[src/rtl/nmos_phase_gen_if.sv]
`default_nettype none
// ============================================================================
// Module      : nmos_phase_gen_if
// Description : Control/status bundle of the two-phase enable generator.
//               Carries the stretch line when NMOS_PHASE_STRETCH_EN is defined.
// Revision    : 1.0 - initial release
// ============================================================================
interface nmos_phase_gen_if #(
    parameter int CYC_W = 32
);
    logic             run_en;
    logic             step;
`ifdef NMOS_PHASE_STRETCH_EN
    logic             stretch;
`endif
    logic             phi1;
    logic             phi2;
    logic             phi1_first;
    logic             phi2_last;
    logic             idle;
    logic [CYC_W-1:0] cycle_cnt;

`ifdef NMOS_PHASE_STRETCH_EN
    modport master (
        output run_en, step, stretch,
        input  phi1, phi2, phi1_first, phi2_last, idle, cycle_cnt
    );
    modport slave (
        input  run_en, step, stretch,
        output phi1, phi2, phi1_first, phi2_last, idle, cycle_cnt
    );
`else
    modport master (
        output run_en, step,
        input  phi1, phi2, phi1_first, phi2_last, idle, cycle_cnt
    );
    modport slave (
        input  run_en, step,
        output phi1, phi2, phi1_first, phi2_last, idle, cycle_cnt
    );
`endif
endinterface
`default_nettype wire

[src/rtl/nmos_phase_gen.sv]
`default_nettype none
// ============================================================================
// Module      : nmos_phase_gen
// Description : Two-phase non-overlapping clock-enable generator (phi1/phi2)
//               with free-run, stop-at-boundary and single-step modes.
//               Optional P2 stretch input under NMOS_PHASE_STRETCH_EN.
// Revision    : 1.0 - initial release
// ============================================================================
module nmos_phase_gen #(
    parameter int PHI1_LEN = 2,
    parameter int PHI2_LEN = 2,
    parameter int GAP_LEN  = 1,
    parameter int CNT_W    = 8,
    parameter int CYC_W    = 32
) (
    input  logic              main_clk,
    input  logic              main_rst_n,
    nmos_phase_gen_if.slave   bus
);

    typedef enum logic [2:0] {
        S_IDLE = 3'd0,
        S_P1   = 3'd1,
        S_G1   = 3'd2,
        S_P2   = 3'd3,
        S_G2   = 3'd4
    } state_t;

    localparam int               C_CNT_MAX = (1 << CNT_W) - 1;
    localparam bit               C_HAS_GAP = (GAP_LEN != 0);
    localparam logic [CNT_W-1:0] C_CNT_ONE = CNT_W'(1);
    localparam logic [CYC_W-1:0] C_CYC_ONE = CYC_W'(1);
    localparam logic [CNT_W-1:0] C_PHI1_LD = CNT_W'(PHI1_LEN - 1);
    localparam logic [CNT_W-1:0] C_PHI2_LD = CNT_W'(PHI2_LEN - 1);
    localparam logic [CNT_W-1:0] C_GAP_LD  = C_HAS_GAP ? CNT_W'(GAP_LEN - 1) : '0;

    // Configuration sanity: lengths must fit the phase counter.
    if (PHI1_LEN < 1 || PHI1_LEN > C_CNT_MAX) begin : g_chk_phi1
        $error("nmos_phase_gen: PHI1_LEN out of range");
    end
    if (PHI2_LEN < 1 || PHI2_LEN > C_CNT_MAX) begin : g_chk_phi2
        $error("nmos_phase_gen: PHI2_LEN out of range");
    end
    if (GAP_LEN < 0 || GAP_LEN > C_CNT_MAX) begin : g_chk_gap
        $error("nmos_phase_gen: GAP_LEN out of range");
    end

    state_t           state_q, state_d;
    logic [CNT_W-1:0] cnt_q,   cnt_d;
    logic [CYC_W-1:0] cyc_q,   cyc_d;
    logic             phi1_q,  phi1_d;
    logic             phi2_q,  phi2_d;
    logic             first_q, first_d;
    logic             last_q,  last_d;
    logic             idle_q,  idle_d;
    logic             w_hold_p2;
    logic             w_cnt_zero;

`ifdef NMOS_PHASE_STRETCH_EN
    assign w_hold_p2 = bus.stretch;
`else
    assign w_hold_p2 = 1'b0;
`endif

    assign w_cnt_zero = (cnt_q == '0);

    always_comb begin
        state_d = state_q;
        cnt_d   = cnt_q;
        cyc_d   = cyc_q;
        case (state_q)
            S_IDLE: begin
                if (bus.run_en || bus.step) begin
                    state_d = S_P1;
                    cnt_d   = C_PHI1_LD;
                end
            end
            S_P1: begin
                if (!w_cnt_zero) begin
                    cnt_d = cnt_q - C_CNT_ONE;
                end else if (C_HAS_GAP) begin
                    state_d = S_G1;
                    cnt_d   = C_GAP_LD;
                end else begin
                    state_d = S_P2;
                    cnt_d   = C_PHI2_LD;
                end
            end
            S_G1: begin
                if (!w_cnt_zero) begin
                    cnt_d = cnt_q - C_CNT_ONE;
                end else begin
                    state_d = S_P2;
                    cnt_d   = C_PHI2_LD;
                end
            end
            S_P2: begin
                if (!w_cnt_zero) begin
                    cnt_d = cnt_q - C_CNT_ONE;
                end else if (!w_hold_p2) begin
                    cyc_d = cyc_q + C_CYC_ONE;
                    if (C_HAS_GAP) begin
                        state_d = S_G2;
                        cnt_d   = C_GAP_LD;
                    end else if (bus.run_en) begin
                        state_d = S_P1;
                        cnt_d   = C_PHI1_LD;
                    end else begin
                        state_d = S_IDLE;
                        cnt_d   = '0;
                    end
                end
            end
            S_G2: begin
                if (!w_cnt_zero) begin
                    cnt_d = cnt_q - C_CNT_ONE;
                end else if (bus.run_en) begin
                    state_d = S_P1;
                    cnt_d   = C_PHI1_LD;
                end else begin
                    state_d = S_IDLE;
                    cnt_d   = '0;
                end
            end
            default: begin
                state_d = S_IDLE;
                cnt_d   = '0;
            end
        endcase
    end

    // Outputs are decoded from the next state so they switch with the state.
    always_comb begin
        phi1_d  = (state_d == S_P1);
        first_d = (state_d == S_P1) && (state_q != S_P1);
        phi2_d  = (state_d == S_P2);
        last_d  = (state_d == S_P2) && (cnt_d == '0);
        idle_d  = (state_d == S_IDLE);
    end

    always_ff @(posedge main_clk or negedge main_rst_n) begin
        if (!main_rst_n) begin
            state_q <= S_IDLE;
            cnt_q   <= '0;
            cyc_q   <= '0;
            phi1_q  <= 1'b0;
            phi2_q  <= 1'b0;
            first_q <= 1'b0;
            last_q  <= 1'b0;
            idle_q  <= 1'b1;
        end else begin
            state_q <= state_d;
            cnt_q   <= cnt_d;
            cyc_q   <= cyc_d;
            phi1_q  <= phi1_d;
            phi2_q  <= phi2_d;
            first_q <= first_d;
            last_q  <= last_d;
            idle_q  <= idle_d;
        end
    end

    assign bus.phi1       = phi1_q;
    assign bus.phi2       = phi2_q;
    assign bus.phi1_first = first_q;
    // While stretched, the held P2 clocks are not the last one.
    assign bus.phi2_last  = last_q & ~w_hold_p2;
    assign bus.idle       = idle_q;
    assign bus.cycle_cnt  = cyc_q;

endmodule
`default_nettype wire
[src/flat_wrapper.sv]
// flat-port wrapper written by rule: the top's interface ports become plain ports
module nmos_phase_gen_flat 
#(
    parameter int PHI1_LEN = 2,
    parameter int PHI2_LEN = 2,
    parameter int GAP_LEN  = 1,
    parameter int CNT_W    = 8,
    parameter int CYC_W    = 32
)
  (main_clk, main_rst_n, bus_run_en, bus_step, bus_phi1, bus_phi2, bus_phi1_first, bus_phi2_last, bus_idle, bus_cycle_cnt);
  nmos_phase_gen_if #(.CYC_W(CYC_W)) bus_i ();
  input  logic main_clk;
  input  logic main_rst_n;
  input wire logic [$bits(bus_i.run_en)-1:0] bus_run_en;
  input wire logic [$bits(bus_i.step)-1:0] bus_step;
  output wire logic [$bits(bus_i.phi1)-1:0] bus_phi1;
  output wire logic [$bits(bus_i.phi2)-1:0] bus_phi2;
  output wire logic [$bits(bus_i.phi1_first)-1:0] bus_phi1_first;
  output wire logic [$bits(bus_i.phi2_last)-1:0] bus_phi2_last;
  output wire logic [$bits(bus_i.idle)-1:0] bus_idle;
  output wire logic [$bits(bus_i.cycle_cnt)-1:0] bus_cycle_cnt;
  assign bus_i.run_en = bus_run_en;
  assign bus_i.step = bus_step;
  assign bus_phi1 = bus_i.phi1;
  assign bus_phi2 = bus_i.phi2;
  assign bus_phi1_first = bus_i.phi1_first;
  assign bus_phi2_last = bus_i.phi2_last;
  assign bus_idle = bus_i.idle;
  assign bus_cycle_cnt = bus_i.cycle_cnt;
  nmos_phase_gen #(.PHI1_LEN(PHI1_LEN), .PHI2_LEN(PHI2_LEN), .GAP_LEN(GAP_LEN), .CNT_W(CNT_W), .CYC_W(CYC_W)) u_core (.main_clk(main_clk), .main_rst_n(main_rst_n), .bus(bus_i));
endmodule
[config.mk]
export PLATFORM = ihp-sg13g2
export DESIGN_NAME = nmos_phase_gen_flat
export DESIGN_NICKNAME = d
export VERILOG_FILES = /design/src/rtl/nmos_phase_gen_if.sv /design/src/rtl/nmos_phase_gen.sv /design/src/flat_wrapper.sv
export SDC_FILE = /design/constraint.sdc
export NUM_CORES = 1
export LEC_CHECK = 0
export BUFFER_PORTS_ARGS = -buffer_cell sg13g2_buf_2
export CAP_MARGIN = 15
export CELL_PAD_IN_SITES_DETAIL_PLACEMENT = 1
export CELL_PAD_IN_SITES_GLOBAL_PLACEMENT = 2
export CORE_MARGIN = 25
export CORE_UTILIZATION = 38
export DETAILED_ROUTE_END_ITERATION = 16
export PLACE_DENSITY = 0.86
export SLEW_MARGIN = 20
export SYNTH_ARGS = -nofsm -noshare
export SYNTH_HDL_FRONTEND = slang
export SYNTH_SLANG_ARGS = --single-unit
export TNS_END_PERCENT = 50
[constraint.sdc]
create_clock -name main_clk -period 1.9 [get_ports main_clk]
set_input_delay 0.19 -clock main_clk [delete_from_list [all_inputs] [get_ports main_clk]]
set_output_delay 0.19 -clock main_clk [all_outputs]
set_load 0.02 [all_outputs]
Yosys cells after proc, flatten, opt, wreduce, memory -nomap -nowiden. Index checks and enable logic that the tools add are counted.

Add/sub/neg operators: 2. Eq/ne operators: 7. Multiplexer cells: 13. Reductions and logical operators: 9.

Operators with widths (count): 32-bit by 1-bit adder with 32-bit output, second input constant (1); 8-bit two-way mux (4); 8-bit one-hot mux with 4 select lines (1); 8-bit logical NOT (2); 3-bit two-way mux (5); 3-bit one-hot mux with 5 select lines (1); 3-bit by 2-bit == test with 1-bit output, second input constant (3); 8-bit by 1-bit subtractor with 8-bit output, second input constant (1); 3-bit by 1-bit == test with 1-bit output, second input constant (2); 3-bit logical NOT (2); 3-bit == test, second input constant (1); 3-bit by 1-bit != test with 1-bit output, second input constant (1); 1-bit logical AND (2); 1-bit two-way mux (2); 2-bit AND reduction (1); 2-bit OR reduction (1); 1-bit logical OR (1).

Register bits: 48. Input bits: 4. Word-level logic and storage cells: 39.

Depth between registers and ports, before layout.
Depth in word-level cells: 5. Depth in mapped cells: 8. Gate-level depth less buffers: 6.

Worst setup path before layout. Ideal clock, no wire load.

Path kind: register to register. Start: reg u_core.cnt_q[0]. End: reg u_core.cyc_q[30] (netlist: u_core.bus.cycle_cnt[30]). Library setup time: 125 ps. Arrival: 1277 ps. Required time: 1775 ps. Setup slack: 498 ps. Cell stages (with the launch flop): 9. Buffers on the path: 2. Path through: dfrbpq_1 -> or4_1 -> buf_4 -> nor2_2 -> and3_2 -> and4_1 -> buf_8 -> nand4_1 -> xnor2_1.

Word-level cells in the longest chain between the ends: 2.

RTL lines: start, declared (line nmos_phase_gen.sv:49) `logic [CNT_W-1:0] cnt_q, cnt_d;`; start signal, assigned (line nmos_phase_gen.sv:153) `cnt_q <= cnt_d;`; 8-bit logical NOT (line nmos_phase_gen.sv:65) `assign w_cnt_zero = (cnt_q == '0);`; 2-bit AND reduction (no source line); end signal, assigned (line nmos_phase_gen.sv:154) `cyc_q <= cyc_d;`; end, declared (line nmos_phase_gen.sv:50) `logic [CYC_W-1:0] cyc_q, cyc_d;`.

No other way between the ends. A chain may end at the register's enable or synchronous reset.

Worst setup path after layout.
Start: reg u_core.cnt_q[5]. End: reg u_core.cyc_q[28] (netlist: u_core.bus.cycle_cnt[28]).

Same word-level chain as after synthesis.

==> load_flow_metrics.sql <==
INSERT INTO impl_metrics (metric_group, metric, value, unit) VALUES
('route', 'drt-pass1-iter-count', '4', ''),
('clocking', 'cts_hold_buffers', '0', ''),
('hold_path', 'min_path_type', 'input port to asynchronous set/reset pin', ''),
('clocking', 'cts_buffers', '9', ''),
('route', 'total_wirelength', '7240', 'um'),
('status', 'outcome', 'complete, no violations', ''),
('critical_path', 'worstSetupEndpointType', 'flip-flop', ''),
('timing', 'final.setup.tns', '0', 'ps'),
('floorplan', 'core', '10100', 'um2'),
('synthesis', 'seq_area_frac_synth', '57.9', '%'),
('clocking', 'post_cts.repair.setup_buffers', '0', ''),
('global_route', 'initial_antenna_violation_count', '0', ''),
('route', 'initialDrtViolationCount', '86', ''),
('clocking', 'tritoncts', 'done', ''),
('global_route', 'grt_max_degree', '9', ''),
('synthesis', 'post_synthesis_compound_gate_area_fraction', '4.78', '%'),
('synthesis', 'post_synth_and_or_nand_nor_area_fraction', '21.7', '%'),
('critical_path', 'timing.critical_path.required', '2010', 'ps'),
('clocking', 'cts_htree_levels', '3', ''),
('critical_path', 'timing.reg2reg.worst_path_depth', '6', ''),
('timing', 'number_of_max_slew_violations_in_the_final_report', '0', ''),
('route', 'drt-vias-per-instance', '6.26', ''),
('floorplan', 'tap_cells', '0', ''),
('floorplan', 'die_area', '23500', 'um2'),
('cells_and_area', 'antenna_cells', '0', ''),
('cells_and_area', 'area_grow_syn2layout', '12.6', '%'),
('timing', 'timing.clock.skew', '9.22', 'ps'),
('power_and_ir_drop', 'max-vdd-ir-drop', '4.39', 'mV'),
('timing', 'tightest_slew', '276', 'ps'),
('synthesis', 'syn_area_per_cell', '19.6', 'um2'),
('timing', 'setup_viol', '0', ''),
('critical_path', 'critPathMaxFanout', '8', ''),
('critical_path', 'timing_worst_setup_path_type', 'flip-flop to flip-flop', ''),
('floorplan', 'initial_util', '40.2', '%'),
('critical_path', 'worst_ep_arrival_time', '1670', 'ps'),
('global_route', 'grt_first_pass_wirelength', '11600', 'um'),
('route', 'number_of_nets_still_failing_antenna_checks_after_routing', '0', ''),
('cells_and_area', 'postLayoutCoreUtil', '45.3', '%'),
('synthesis', 'postSynthNetCount', '211', ''),
('power_and_ir_drop', 'power.density', '575', 'nW/um2'),
('timing', 'timing_hold_violations_final', '0', ''),
('cells_and_area', 'design.final.nets', '269', ''),
('synthesis', 'synth-xor-area-share', '12.5', '%'),
('clocking', 'post_cts_repair_resize_count', '0', ''),
('global_route', 'global_route.overflow_total', '0', ''),
('synthesis', 'ys_seq_elements', '48', ''),
('route', 'drc_violations_left', '0', ''),
('timing', 'finalCriticalPeriod', '1560', 'ps'),
('synthesis', 'syn_inst', '207', ''),
('synthesis', 'ys.warnings.count', '1', ''),
('clocking', 'clock_tree.buffer_depth', '2', ''),
('floorplan', 'floorplan.io_pins', '41', ''),
('placed_design', 'io_buffer_count', '40', ''),
('route', 'via_count', '1646', ''),
('placed_design', 'detailedPlacementHpwl', '5720', 'um'),
('cells_and_area', 'drive_above_1_share', '20.5', '%'),
('timing', 'rsz0062_at_grt', 'no', ''),
('synthesis', 'muxShareOfSynthArea', '0.447', '%'),
('cells_and_area', 'most-common-layout-cells', '48 x sg13g2_dfrbpq_1, 40 x sg13g2_buf_2, 23 x sg13g2_xnor2_1', ''),
('timing', 'fmax', '643', 'MHz'),
('timing', 'timing.max_slew.rel_slack', '89.0', '%'),
('placed_design', 'globalplace.congestion', '0.509', ''),
('timing', 'fanout_violations', '0', ''),
('clocking', 'cts_num_sinks', '48', ''),
('clocking', 'clk_pin_slew_worst_paths', '50', 'ps'),
('flow_run', 'timing.max_cap.violations', '0', ''),
('cells_and_area', 'commonest_non_fill_non_tap_cell_in_the_layout', 'sg13g2_dfrbpq_1', ''),
('clocking', 'ctsRootBufferMaster', 'sg13g2_buf_4', ''),
('power_and_ir_drop', 'p_leak', '342', 'nW'),
('global_route', 'grt_pass1_vias', '1745', ''),
('synthesis', 'post_synth_instance_area', '4060', 'um2'),
('synthesis', 'synthDistinctLibCells', '33', ''),
('timing', 'fraction_of_the_cycle_the_final_worst_path_needs', '81.9', '%'),
('floorplan', 'die_x', '153', 'um'),
('critical_path', 'critPathLaunchType', 'flip-flop', ''),
('route', 'post_drt_wl_per_cell', '27.5', 'um'),
('global_route', 'global_route.usage.total', '4.40', '%'),
('clocking', 'clk_latency', '240', 'ps'),
('synthesis', 'largest_family_of_logic_cells_by_synthesized_area', 'simple AND/OR/NAND/NOR gates', ''),
('floorplan', 'die_height', '153', 'um'),
('floorplan', 'core.rowCount', '26', '');
[power by group]
part	total (mW)	switching [mW]	internal, mW
Combinational	0.613	0.367	0.246
Sequential	1.64	0.0829	1.56
Clock	0.377	0.203	0.174
Total	2.63	0.653	1.98
[worst max-delay path, stage by stage, from the launching register on]
cell and delay [ps]:
sg13g2_dfrbpq_1 220, sg13g2_or4_2 280, sg13g2_nor2_2 170, sg13g2_and3_2 200, sg13g2_and4_1 270, sg13g2_nand4_1 170
sg13g2_xnor2_1 120
[metrics by stage]
step | total power, mW | std cells | worst slack, ps | hold slack [ps] | cell area, um2
2_1_floorplan | 2.08 | 207 | 498 | 287 | 4060
3_3_place_gp | 2.28 | 254 | 396 | 272 | 4450
3_5_place_dp | 2.28 | 254 | 362 | 278 | 4450
4_1_cts | 2.66 | 263 | 343 | 145 | 4580
5_1_grt | 2.78 | 263 | 233 | 133 | 4580
6_report | 2.63 | 263 | 344 | 150 | 4580
[metal layers]
metal / global-route usage, % / vias to the layer above / wire, um
Metal5: 0 / - / 0
Metal4: 0 / 0 / 34
Metal2: 11.0 / 763 / 3890
Metal3: 7.01 / 15 / 3310
Metal1: - / 868 / -
[cell families after synthesis]
family,count (synthesis)
AO/OA/AOI/OAI,20
XOR/XNOR,35
buffers and inverters,13
flip-flops,48
multiplexers,1
AND/OR/NAND/NOR,90
[worst paths after layout]
kind | start | end | slack (ps)
worst max-delay path | u_core.cnt_q[5] | u_core.bus.cycle_cnt[28] | 340
worst min-delay path | main_rst_n | u_core.cnt_q[6] | 150
worst max register to register | u_core.cnt_q[5] | u_core.bus.cycle_cnt[28] | 340
worst min register to register | u_core.bus.cycle_cnt[31] | u_core.bus.cycle_cnt[31] | 290
max in group asynchronous | main_rst_n | u_core.bus.cycle_cnt[12] | 1270
min in group main_clk | bus_run_en | u_core.bus.phi1_first | 210
[cells in the mapped netlist (all sizes together)]
library cell,number,area [um2]
nand2,14,102
nand3b,2,25.4
a22oi,2,21.7
dfrbpq,48,2350
or4,3,45.4
a21o,1,12.7
nand2b,4,36.3
o21ai,11,99.8
or2,3,27.2
nor3,5,45.4
and3,2,25.4
nor2b,1,9.07
and4,6,87.1
nor2,13,98.0
mux2,1,18.1
xor2,12,174
buf,5,67.1
a221oi,1,14.5
and2,11,102
nand4,9,98.0
or3,1,12.7
nand3,10,90.7
a21oi,5,45.4
nor4,6,76.2
inv,8,43.5
xnor2,23,334
[flip-flops by register name (all words and copies together) (netlist names)]
signal / count
u_core.bus.cycle_cnt: 32
u_core.bus.phi2: 1
u_core.bus.phi1: 1
u_core.last_q: 1
u_core.state_q: 3
u_core.cnt_q: 8
u_core.bus.idle: 1
u_core.bus.phi1_first: 1
[cell type report]
cell class	count	area, um2
clock buffer	9	131
sequential	48	2350
timing repair buffer	52	450
inverter	8	43.5
multi-input combinational	146	1600
fill	688	5520
(Power assumes the default switching activity.)
